## config.mk

```make
export PLATFORM = asap7
export DESIGN_NAME = axi_lite_avalon_sequencer
export DESIGN_NICKNAME = d
export VERILOG_FILES = /design/src/rtl/axi_lite_avalon_sequencer.sv
export SDC_FILE = /design/constraint.sdc
export NUM_CORES = 1
export LEC_CHECK = 0
export BUFFER_PORTS_ARGS = -buffer_cell BUFx3_ASAP7_75t_R
export CORE_ASPECT_RATIO = 1.4
export CORE_MARGIN = 1
export CORE_UTILIZATION = 44
export CORNER = TC
export CTS_CLUSTER_DIAMETER = 20
export DETAILED_ROUTE_END_ITERATION = 6
export PLACE_DENSITY = 0.82
export SKIP_LAST_GASP = 1
export SLEW_MARGIN = 20
export SYNTH_ARGS = -nofsm -noshare
export SYNTH_HDL_FRONTEND = slang
export SYNTH_SLANG_ARGS = --single-unit
```

## constraint.sdc

```tcl
# times in ps, capacitances in fF
create_clock -name ACLK -period 310 [get_ports ACLK]
set_clock_uncertainty 10 [all_clocks]
set_input_delay 62 -clock ACLK [delete_from_list [all_inputs] [get_ports ACLK]]
set_output_delay 62 -clock ACLK [all_outputs]
set_load 1 [all_outputs]
```

## src/rtl/axi_lite_avalon_sequencer.sv

```systemverilog
// AXI4-Lite slave to Avalon-MM master sequencer.
// Serves one AXI-Lite transaction at a time on a single Avalon-MM master port.
// Reads and writes are arbitrated round-robin. Out-of-range addresses get SLVERR.
// A slave that stalls for C_TIMEOUT cycles is abandoned with SLVERR.
// All outputs are registered.
module axi_lite_avalon_sequencer #(
    parameter int          C_S_AXI_ADDR_WIDTH = 32,
    parameter int          C_S_AXI_DATA_WIDTH = 32,
    parameter logic [31:0] C_BASEADDR         = 32'h0000_0000,
    parameter logic [31:0] C_HIGHADDR         = 32'h0000_FFFF,
    parameter int          C_AVS_ADDR_WIDTH   = 11,
    parameter int          C_TIMEOUT          = 255
) (
    input  logic                              ACLK,
    input  logic                              ARESETN,
    input  logic [C_S_AXI_ADDR_WIDTH-1:0]     S_AXI_AWADDR,
    input  logic                              S_AXI_AWVALID,
    output logic                              S_AXI_AWREADY,
    input  logic [C_S_AXI_DATA_WIDTH-1:0]     S_AXI_WDATA,
    input  logic [C_S_AXI_DATA_WIDTH/8-1:0]   S_AXI_WSTRB,
    input  logic                              S_AXI_WVALID,
    output logic                              S_AXI_WREADY,
    output logic [1:0]                        S_AXI_BRESP,
    output logic                              S_AXI_BVALID,
    input  logic                              S_AXI_BREADY,
    input  logic [C_S_AXI_ADDR_WIDTH-1:0]     S_AXI_ARADDR,
    input  logic                              S_AXI_ARVALID,
    output logic                              S_AXI_ARREADY,
    output logic [C_S_AXI_DATA_WIDTH-1:0]     S_AXI_RDATA,
    output logic [1:0]                        S_AXI_RRESP,
    output logic                              S_AXI_RVALID,
    input  logic                              S_AXI_RREADY,
    output logic [C_AVS_ADDR_WIDTH-1:0]       avm_address,
    output logic [C_S_AXI_DATA_WIDTH/8-1:0]   avm_byteenable,
    output logic                              avm_read,
    output logic                              avm_write,
    output logic [C_S_AXI_DATA_WIDTH-1:0]     avm_writedata,
    input  logic [C_S_AXI_DATA_WIDTH-1:0]     avm_readdata,
    input  logic                              avm_waitrequest
);

    localparam int AW = C_S_AXI_ADDR_WIDTH;
    localparam int DW = C_S_AXI_DATA_WIDTH;
    localparam int BW = C_S_AXI_DATA_WIDTH / 8;

    localparam logic [AW-1:0] BASE_ADDR = AW'(C_BASEADDR);
    localparam logic [AW-1:0] SPAN      = AW'(C_HIGHADDR - C_BASEADDR);
    localparam logic [7:0]    TMO_LIMIT = 8'(C_TIMEOUT);
    localparam logic [1:0]    RESP_OKAY = 2'b00;
    localparam logic [1:0]    RESP_SLVERR = 2'b10;

    typedef enum logic [2:0] {
        ST_IDLE     = 3'd0,
        ST_WR_ISSUE = 3'd1,
        ST_RD_ISSUE = 3'd2,
        ST_WR_RESP  = 3'd3,
        ST_RD_RESP  = 3'd4
    } state_t;

    // Offset compare avoids a constant-bound comparison when the base is zero.
    function automatic logic addr_in_range(input logic [AW-1:0] addr);
        addr_in_range = ((addr - BASE_ADDR) <= SPAN);
    endfunction

    // Byte address relative to the window, converted to a truncated word address.
    function automatic logic [C_AVS_ADDR_WIDTH-1:0] word_addr(input logic [AW-1:0] addr);
        word_addr = C_AVS_ADDR_WIDTH'((addr - BASE_ADDR) >> 2'd2);
    endfunction

    state_t                    state_r, state_nx;
    logic                      last_rd_r, last_rd_nx;
    logic                      in_range_r, in_range_nx;
    logic [7:0]                tmo_cnt_r, tmo_cnt_nx;
    logic                      awready_r, awready_nx;
    logic                      wready_r, wready_nx;
    logic                      arready_r, arready_nx;
    logic                      bvalid_r, bvalid_nx;
    logic [1:0]                bresp_r, bresp_nx;
    logic                      rvalid_r, rvalid_nx;
    logic [1:0]                rresp_r, rresp_nx;
    logic [DW-1:0]             rdata_r, rdata_nx;
    logic [C_AVS_ADDR_WIDTH-1:0] avm_address_r, avm_address_nx;
    logic [BW-1:0]             avm_byteenable_r, avm_byteenable_nx;
    logic                      avm_read_r, avm_read_nx;
    logic                      avm_write_r, avm_write_nx;
    logic [DW-1:0]             avm_writedata_r, avm_writedata_nx;

    logic wr_cand_s;
    logic rd_cand_s;
    logic grant_wr_s;
    logic grant_rd_s;
    logic tmo_hit_s;

    // A write is only a candidate once both address and data are offered.
    assign wr_cand_s  = S_AXI_AWVALID & S_AXI_WVALID;
    assign rd_cand_s  = S_AXI_ARVALID;
    assign grant_wr_s = wr_cand_s & (~rd_cand_s | last_rd_r);
    assign grant_rd_s = rd_cand_s & ~grant_wr_s;
    assign tmo_hit_s  = ((tmo_cnt_r + 8'd1) == TMO_LIMIT);

    // Next-state and next-output logic for the sequencer.
    always_comb begin
        state_nx           = state_r;
        last_rd_nx         = last_rd_r;
        in_range_nx        = in_range_r;
        tmo_cnt_nx         = tmo_cnt_r;
        awready_nx         = 1'b0;
        wready_nx          = 1'b0;
        arready_nx         = 1'b0;
        bvalid_nx          = bvalid_r;
        bresp_nx           = bresp_r;
        rvalid_nx          = rvalid_r;
        rresp_nx           = rresp_r;
        rdata_nx           = rdata_r;
        avm_address_nx     = avm_address_r;
        avm_byteenable_nx  = avm_byteenable_r;
        avm_read_nx        = avm_read_r;
        avm_write_nx       = avm_write_r;
        avm_writedata_nx   = avm_writedata_r;

        case (state_r)
            ST_IDLE: begin
                avm_read_nx  = 1'b0;
                avm_write_nx = 1'b0;
                if (grant_wr_s) begin
                    state_nx          = ST_WR_ISSUE;
                    awready_nx        = 1'b1;
                    wready_nx         = 1'b1;
                    tmo_cnt_nx        = 8'd0;
                    in_range_nx       = addr_in_range(S_AXI_AWADDR);
                    avm_address_nx    = word_addr(S_AXI_AWADDR);
                    avm_byteenable_nx = S_AXI_WSTRB;
                    avm_writedata_nx  = S_AXI_WDATA;
                    avm_write_nx      = addr_in_range(S_AXI_AWADDR);
                end else if (grant_rd_s) begin
                    state_nx          = ST_RD_ISSUE;
                    arready_nx        = 1'b1;
                    tmo_cnt_nx        = 8'd0;
                    in_range_nx       = addr_in_range(S_AXI_ARADDR);
                    avm_address_nx    = word_addr(S_AXI_ARADDR);
                    avm_byteenable_nx = {BW{1'b1}};
                    avm_read_nx       = addr_in_range(S_AXI_ARADDR);
                end else begin
                    state_nx = ST_IDLE;
                end
            end

            ST_WR_ISSUE: begin
                if (!in_range_r) begin
                    state_nx     = ST_WR_RESP;
                    bvalid_nx    = 1'b1;
                    bresp_nx     = RESP_SLVERR;
                    avm_write_nx = 1'b0;
                end else if (!avm_waitrequest) begin
                    state_nx     = ST_WR_RESP;
                    bvalid_nx    = 1'b1;
                    bresp_nx     = RESP_OKAY;
                    avm_write_nx = 1'b0;
                end else if (tmo_hit_s) begin
                    state_nx     = ST_WR_RESP;
                    bvalid_nx    = 1'b1;
                    bresp_nx     = RESP_SLVERR;
                    avm_write_nx = 1'b0;
                end else begin
                    tmo_cnt_nx = tmo_cnt_r + 8'd1;
                end
            end

            ST_RD_ISSUE: begin
                if (!in_range_r) begin
                    state_nx    = ST_RD_RESP;
                    rvalid_nx   = 1'b1;
                    rresp_nx    = RESP_SLVERR;
                    rdata_nx    = {DW{1'b0}};
                    avm_read_nx = 1'b0;
                end else if (!avm_waitrequest) begin
                    state_nx    = ST_RD_RESP;
                    rvalid_nx   = 1'b1;
                    rresp_nx    = RESP_OKAY;
                    rdata_nx    = avm_readdata;
                    avm_read_nx = 1'b0;
                end else if (tmo_hit_s) begin
                    state_nx    = ST_RD_RESP;
                    rvalid_nx   = 1'b1;
                    rresp_nx    = RESP_SLVERR;
                    rdata_nx    = {DW{1'b0}};
                    avm_read_nx = 1'b0;
                end else begin
                    tmo_cnt_nx = tmo_cnt_r + 8'd1;
                end
            end

            ST_WR_RESP: begin
                avm_write_nx = 1'b0;
                if (S_AXI_BREADY) begin
                    state_nx   = ST_IDLE;
                    bvalid_nx  = 1'b0;
                    last_rd_nx = 1'b0;
                end else begin
                    state_nx = ST_WR_RESP;
                end
            end

            ST_RD_RESP: begin
                avm_read_nx = 1'b0;
                if (S_AXI_RREADY) begin
                    state_nx   = ST_IDLE;
                    rvalid_nx  = 1'b0;
                    last_rd_nx = 1'b1;
                end else begin
                    state_nx = ST_RD_RESP;
                end
            end

            default: begin
                state_nx     = ST_IDLE;
                avm_read_nx  = 1'b0;
                avm_write_nx = 1'b0;
                bvalid_nx    = 1'b0;
                rvalid_nx    = 1'b0;
            end
        endcase
    end

    // State and registered outputs; the pointer starts as if a read was served last so writes win first.
    always_ff @(posedge ACLK) begin
        if (!ARESETN) begin
            state_r          <= ST_IDLE;
            last_rd_r        <= 1'b1;
            in_range_r       <= 1'b0;
            tmo_cnt_r        <= 8'd0;
            awready_r        <= 1'b0;
            wready_r         <= 1'b0;
            arready_r        <= 1'b0;
            bvalid_r         <= 1'b0;
            bresp_r          <= 2'b00;
            rvalid_r         <= 1'b0;
            rresp_r          <= 2'b00;
            rdata_r          <= {DW{1'b0}};
            avm_address_r    <= {C_AVS_ADDR_WIDTH{1'b0}};
            avm_byteenable_r <= {BW{1'b0}};
            avm_read_r       <= 1'b0;
            avm_write_r      <= 1'b0;
            avm_writedata_r  <= {DW{1'b0}};
        end else begin
            state_r          <= state_nx;
            last_rd_r        <= last_rd_nx;
            in_range_r       <= in_range_nx;
            tmo_cnt_r        <= tmo_cnt_nx;
            awready_r        <= awready_nx;
            wready_r         <= wready_nx;
            arready_r        <= arready_nx;
            bvalid_r         <= bvalid_nx;
            bresp_r          <= bresp_nx;
            rvalid_r         <= rvalid_nx;
            rresp_r          <= rresp_nx;
            rdata_r          <= rdata_nx;
            avm_address_r    <= avm_address_nx;
            avm_byteenable_r <= avm_byteenable_nx;
            avm_read_r       <= avm_read_nx;
            avm_write_r      <= avm_write_nx;
            avm_writedata_r  <= avm_writedata_nx;
        end
    end

    assign S_AXI_AWREADY  = awready_r;
    assign S_AXI_WREADY   = wready_r;
    assign S_AXI_ARREADY  = arready_r;
    assign S_AXI_BVALID   = bvalid_r;
    assign S_AXI_BRESP    = bresp_r;
    assign S_AXI_RVALID   = rvalid_r;
    assign S_AXI_RRESP    = rresp_r;
    assign S_AXI_RDATA    = rdata_r;
    assign avm_address    = avm_address_r;
    assign avm_byteenable = avm_byteenable_r;
    assign avm_read       = avm_read_r;
    assign avm_write      = avm_write_r;
    assign avm_writedata  = avm_writedata_r;

endmodule

```

==> summary.md, run 1 <==
| Metric | Value |
|---|---|
| Worst hold path startpoint | `avm_readdata[24]` |
| Worst slew margin | `between 60 and 70%` |
| CP Cell Sequence | `OR4x1 > OR5x2 > AND2x4 > OA21x2 > AO32x1` |
| Syn Inst Count | `roughly 500` |
| # rows | `between 50 and 60` |
| Total CTS buffers | `9` |
| Setup Viol. Count Final | `0` |
| Critical path class | `reg -> reg` |
| Starting DRT DRC Count | `169` |
| H-tree level count | `3` |
| Wire length on M3 | `about 770 µm` |
| Netlist cell types | `28` |
| Synth-to-Final Area Change | `37.83%` |
| Area of the mapped netlist | `roughly 63 µm²` |
| Setup ws final | `6.368 ps` |
| Min Tclk post-route | `between 300 and 400 ps` |
| Reg2Reg Depth | `5` |
| Worst path required time | `~360 ps` |
| Post-route M2 wirelength | `between 500 and 600 µm` |
| Worst-path fanout max | `16` |
| Most frequent cells in the layout | `233 x BUFx3, 104 x INVx1, 100 x DFFHQNx1` |
| Hpwl dp | `1242 µm` |
| DR vias/cell | `6.562` |
| Peak VDD IR | `0.003843 V` |
| YS warnings | `1` |
| Fillcell total | `between 700 and 800` |
| Worst path max stage delay | `about 70 ps` |
| R2r setup slk | `roughly 6.4 ps` |
| GRT Util Overall | `a little under 10%` |
| Root Buffer | `BUFx4` |
| Multi-input logic area | `26.16 µm²` |
| Worst setup SP type | `flop` |
| Post-synthesis register bit count | `100` |
| Primary FF master, synth | `DFFHQNx1` |
| Max Root-Sink Buffers | `2` |
| Vias in the first global route | `5306` |
| Total grt overflow | `0` |
| Hold path cells | `2` |
| Die area | `between 150 and 200 µm²` |
| Critical Path AT | `355 ps` |
| GPL Wtd Cong | `0.5813` |
| Share of cells above drive strength 1 | `48.55%` |
| Avg Cell Area, Syn | `0.1258 µm²` |
| Fmax | `about 3300 MHz` |
| FF-to-FF End | `S_AXI_RDATA[5]$_SDFFE_PN0P_` |
| First-pass GRT wire length | `~2500 µm` |
| Synth top area cells | `DFFHQNx1 46%, AO21x1 10%, OA211x2 9.3%, AO32x1 7.4%, INVx1 7.2%` |
| Max stage delay cell, worst path | `OR5x2` |
| Core area | `141.0 µm²` |
| Antenna diode count | `0` |
| M4 WL | `172 µm` |
| Share of the synthesized area in the top cell type | `46.27%` |
| Seq/Total Area, Yosys | `46.27%` |
| Pin count of the biggest net entering global routing | `57` |
| Post-CTS resize count | `0` |
| CTS tree | `done` |
| Slew at the pin closest to its max-slew limit | `121.6 ps` |
| CTS clk-pin slew, worst paths | `29 ps` |
| DR pass1 iterations | `3` |
| WHS Endpoint | `S_AXI_RDATA[24]$_SDFFE_PN0P_` |
| WL final | `around 1600 µm` |
| Status | `finished, final reports clean` |
| Initial Utilization | `44.69%` |
| Die W | `12.11 µm` |
| Clock tree sinks | `100` |
| I/O pins | `230` |
| Layout Nets | `roughly 860` |
| Routed WL per cell | `1.931 µm` |
| HP Class | `in -> reg` |
| Die H | `16.16 µm` |
| CP Capture Type | `flop` |
| Buffers on Ports | `217` |
| Final ANT Viol Nets | `0` |
| Clock Latency Late Sink | `65 ps` |
| Place WS | `-5.516 ps` |
| Final worst-path cycle share | `a little over nine tenths` |
| Overall power | `~900 µW` |
| Leakage power | `0.08613 µW` |
| DRC Markers | `0` |
| Max-slew violations | `0` |
| TNS Setup | `0 ps` |
| Synth area leader | `DFFHQNx1` |
| Register area | `29.16 µm²` |
| Final Hold Vio Count | `0` |
| RSZ-0062 raised after global routing | `false` |
| Via count | `5440` |
| Pwr dens | `10380 mW/mm²` |
| Async set-reset flop share out of synthesis | `0%` |
| Reg-to-Reg Start | `tmo_cnt_r[4]$_SDFFE_PN0P_` |
| Max cap viols | `0` |
| Most common cell after layout, fill and taps aside | `BUFx3` |
-- kinds of logic after synthesis --
logic type      after synthesis  synth area share (%)
xor+xnor                      3                0.7635
simple gates                 77                 11.52
compound gates              175                 29.06
other cells                   1               0.06941
flops                       100                 46.27
buf+inv                     145                 12.31
-- critical path: cells and delay by family (launching register included) --
kind            cells  cell delay [ps]
simple gates        3              145
flops               1               58
compound gates      2               83
-- flip-flops by register name (all words and copies together), names as in the netlist --
signal,flops
avm_read,1
S_AXI_WREADY,1
S_AXI_ARREADY,1
in_range_r,1
state_r,3
S_AXI_RDATA,32
avm_writedata,32
avm_byteenable,4
S_AXI_BRESP,1
S_AXI_RVALID,1
avm_address,11
last_rd_r,1
tmo_cnt_r,8
S_AXI_RRESP,1
avm_write,1
S_AXI_BVALID,1
-- power breakdown --
part	switching [µW]	total, µW	internal, µW	leakage [µW]
combinational	101	236	135	0.0613
sequential	8.50	427	419	0.0222
clock	129	238	110	0.00258
total	238	902	664	0.0861
-- stage by stage --
| stage | instance area, µm² | util (%) | hold slack [ps] | std cells |
|---|---|---|---|---|
| 2_1_floorplan | 63.06 | - | 54.01 | 502 |
| 3_3_place_gp | 83.70 | 59.36 | 53.26 | 801 |
| 3_5_place_dp | 83.70 | 59.36 | 53.89 | 801 |
| 4_1_cts | 85.98 | 60.97 | 2.017 | 817 |
| 5_1_grt | 86.85 | 61.59 | 0.2458 | 829 |
| 6_report | 86.85 | 61.59 | 4.640 | 829 |
-- per-layer routing --
layer	up-vias	global-route usage (%)	part of all wire (%)
M1	2171	-	-
M4	126	4.275	11
M6	0	0	0
M5	0	5.332	8.4
M7	-	0	0
M2	2770	18.21	33
M3	373	19.46	48
-- how the worst max path moves through the flow --
stage                               from                           end  slack (ps)  cells past startpoint
2_1_floorplan  tmo_cnt_r[3]$_SDFFE_PN0P_   S_AXI_RDATA[1]$_SDFFE_PN0P_           8                      6
3_3_place_gp   tmo_cnt_r[4]$_SDFFE_PN0P_   S_AXI_RDATA[8]$_SDFFE_PN0P_        -0.1                      5
3_5_place_dp   tmo_cnt_r[5]$_SDFFE_PN0P_  S_AXI_RDATA[11]$_SDFFE_PN0P_          -6                      5
4_1_cts        tmo_cnt_r[4]$_SDFFE_PN0P_   S_AXI_RDATA[5]$_SDFFE_PN0P_          10                      5
5_1_grt        tmo_cnt_r[4]$_SDFFE_PN0P_   S_AXI_RDATA[5]$_SDFFE_PN0P_           2                      5
6_report       tmo_cnt_r[4]$_SDFFE_PN0P_   S_AXI_RDATA[5]$_SDFFE_PN0P_           6                      5
-- synth_stat cells, types with 3 or more instances --
cell type	instances
INVx1	104
OR3x1	7
BUFx2	38
AO32x1	40
AND2x2	22
AND3x1	11
AND4x1	9
OA21x2	7
OR4x1	5
NOR2x1	7
AO21x1	73
NAND2x1	6
OR5x1	4
DFFHQNx1	100
BUFx6f	3
OA211x2	50
-- area by class of cell --
| class | instances | area share, % |
|---|---|---|
| tie | 2 | 0.1007 |
| clock buffer | 12 | 1.931 |
| tap | 104 | 3.492 |
| sequential | 100 | 33.57 |
| clock inverter | 3 | 0.5708 |
| inverter | 104 | 5.238 |
| timing repair buffer | 248 | 24.98 |
| multi-input combinational | 256 | 30.12 |
-- what timing repair did --
item,CTS,global route
endpoints found under the setup margin,32,0
hold buffers,0,12
endpoints found under the hold margin,0,12
setup buffers,0,0
Power figures use the tool's default switching activity.
==> inputs of run 2 (changes only) <==
- CORE_UTILIZATION: 44 -> 48
- PLACE_DENSITY: 0.82 -> 0.84
- clock period: 310 -> 330 ps (I/O delays scaled with it)
==> run 2 against run 1 <==
Net effect: final cell count down 2.7%; maximum frequency down 5.9%; die area shrank 7.2%; core utilization is 5.0 points higher; hold slack improved by 1.9 ps; sequential cell count is the same; global-route usage up 0.62 points; first-iteration DRC count is 2.4% higher; highest routed layer unchanged; non-clock buffer count fell by 16; total power down 9.8%; sequential power fell by 5.9%; combinational power is 8.5% lower.
==> summary.md, run 2 (same netlist as run 1, synthesis figures left out) <==
| Metric | Value |
|---|---|
| Status | `finished, final reports clean` |
| Root Buffer | `BUFx4` |
| Setup ws final | `7.283 ps (+0.9151 ps)` |
| Pin count of the biggest net entering global routing | `90 (+58%)` |
| Antenna diode count | `0 (unchanged)` |
| Worst slew margin | `55.22% (-6.8 points)` |
| Crit-path leading delay family | `simple AND/OR/NAND/NOR gates` |
| WL final | `1571 µm (-1.9%)` |
| Starting DRT DRC Count | `173 (+2.4%)` |
| GPL Wtd Cong | `0.5767 (-0.79%)` |
| Total grt overflow | `0 (unchanged)` |
| Core area | `127.2 µm² (-9.8%)` |
| Most common cell after layout, fill and taps aside | `BUFx3` |
| Setup Viol. Count Final | `0 (unchanged)` |
| Clock Latency Late Sink | `67 ps (about the same)` |
| Synth-to-Final Area Change | `34.47%` |
| Critical path class | `reg -> reg` |
| CP Capture Type | `flop` |
| Postcts setup bufs | `0 (unchanged)` |
| First-pass GRT wire length | `2436 µm (-2.3%)` |
| Smallest hold slack | `6.573 ps (+1.933 ps)` |
| Slew at the pin closest to its max-slew limit | `143.3 ps (+21.67 ps)` |
| Min Tclk post-route | `322.7 ps (+19.08 ps)` |
| Critical Path AT | `375 ps (+21 ps)` |
| Die area | `181.7 µm² (-7.2%)` |
| Total CTS buffers | `9 (unchanged)` |
| Hold buffers post-CTS | `0 (unchanged)` |
| Max stage delay cell, worst path | `OR5x2` |
| # rows | `49 (-5.8%)` |
| Peak VDD IR | `0.003192 V (-17%)` |
| RSZ-0062 raised after global routing | `false` |
| Crit path buffers/inverters | `0 (unchanged)` |
| H-tree level count | `3 (unchanged)` |
| Pwr dens | `9593 mW/mm² (-7.6%)` |
| CTS clk-pin slew, worst paths | `31 ps (+2 ps)` |
| Worst path max stage delay | `70 ps (about the same)` |
| Clock tree sinks | `100 (unchanged)` |
| Layout Nets | `844 (-2.0%)` |
| Post-CTS resize count | `0 (unchanged)` |
| HP Class | `in -> reg` |
| CTS tree | `done` |
| Worst setup SP type | `flop` |
| Share of cells above drive strength 1 | `47.39% (-1.2 points)` |
| I/O pins | `230 (unchanged)` |
| Hpwl dp | `1240 µm (-0.15%)` |
| Inst Count DP | `791 (-1.2%)` |
| Leakage power | `0.08378 µW (-2.7%)` |
| Post-DP Area | `83.12 µm² (-0.70%)` |
| Fillcell total | `676 (-6.0%)` |
| Via count | `5435 (-0.092%)` |
| Fmax | `3099 MHz (-5.9%)` |
| CP Cell Sequence | `OR4x1 > OR5x2 > AND2x4 > OA21x2 > AO32x1` |
| DR vias/cell | `6.735 (+2.6%)` |
| Vias in the first global route | `5240 (-1.2%)` |
| TNS Setup | `0 ps (unchanged)` |
| Final cell count without fillers | `807 (-2.7%)` |
| Worst-path fanout max | `32 (+16)` |
| Worst path required time | `383 ps (+22 ps)` |
| Final Hold Vio Count | `0 (unchanged)` |
| Buffers on Ports | `217 (unchanged)` |
| Die H | `15.56 µm (-3.7%)` |
| Max cap viols | `0 (unchanged)` |
| Design area | `84.74 µm² (-2.4%)` |
| DR pass1 iterations | `4 (+1)` |
| Max Root-Sink Buffers | `2 (unchanged)` |
| Final ANT Viol Nets | `0 (unchanged)` |
| Initial Utilization | `49.55% (+4.9 points)` |
| Die W | `11.68 µm (-3.6%)` |
| GRT Util Overall | `10.27% (+0.62 points)` |
| Routed WL per cell | `1.947 µm (+0.80%)` |
| Final worst-path cycle share | `97.79% (-0.15 points)` |
| Max-slew violations | `0 (unchanged)` |
| Place WS | `15.05 ps (+20.57 ps)` |
| Most frequent cells in the layout | `230 x BUFx3, 104 x INVx1, 100 x DFFHQNx1` |
| DRC Markers | `0 (unchanged)` |
-- run 2: cell type report --
type / count / area, µm² / share of cell area [%]
clock buffers: 10 / 1.035 / 1.222
clock inverters: 6 / 0.5832 / 0.6882
inverters: 104 / 4.549 / 5.368
multi-input cells: 255 / 26.05 / 30.75
flip-flops and latches: 100 / 29.16 / 34.41
well taps: 98 / 2.858 / 3.372
tie cells: 2 / 0.08748 / 0.1032
repair buffers: 232 / 20.41 / 24.09
-- run 2: worst paths after layout --
check	start	slack (ps)	endpoint	cells past startpoint
worst max-delay path	tmo_cnt_r[4]$_SDFFE_PN0P_	7	S_AXI_RDATA[5]$_SDFFE_PN0P_	5
worst min-delay path	avm_readdata[25]	7	S_AXI_RDATA[25]$_SDFFE_PN0P_	2
worst max register to register	tmo_cnt_r[4]$_SDFFE_PN0P_	7	S_AXI_RDATA[5]$_SDFFE_PN0P_	5
worst min register to register	S_AXI_RDATA[3]$_SDFFE_PN0P_	53	S_AXI_RDATA[3]$_SDFFE_PN0P_	2
-- run 2: metal layers --
layer / wire, µm / vias to the layer above / global-route usage, %
M1: - / 2136 / -
M2: 507 / 2743 / 19.47
M7: 0 / - / 0
M5: 122 / 0 / 5.376
M4: 192 / 123 / 4.866
M3: 748 / 433 / 20.61
M6: 0 / 0 / 0
-- run 2: worst register-to-register path, stage delays in order (launching register included) --
cell and delay (ps):
DFFHQNx1 58, OR4x1 44, OR5x2 70, AND2x4 31
OA21x2 53, AO32x1 52
-- run 2: per-stage QoR --
stage | total power, µW | util (%)
4_1_cts | 815.3 | 66.64
3_3_place_gp | 630.3 | 65.36
6_report | 812.9 | 66.64
3_5_place_dp | 634.6 | 65.36
5_1_grt | 835.1 | 66.64
2_1_floorplan | 556.1 | -
-- run 2: where the power goes --
group	total [µW]	internal, µW	switching [µW]
clock	194	65.8	129
combinational	216	124	92.4
sequential	402	393	8.96
total	813	583	230
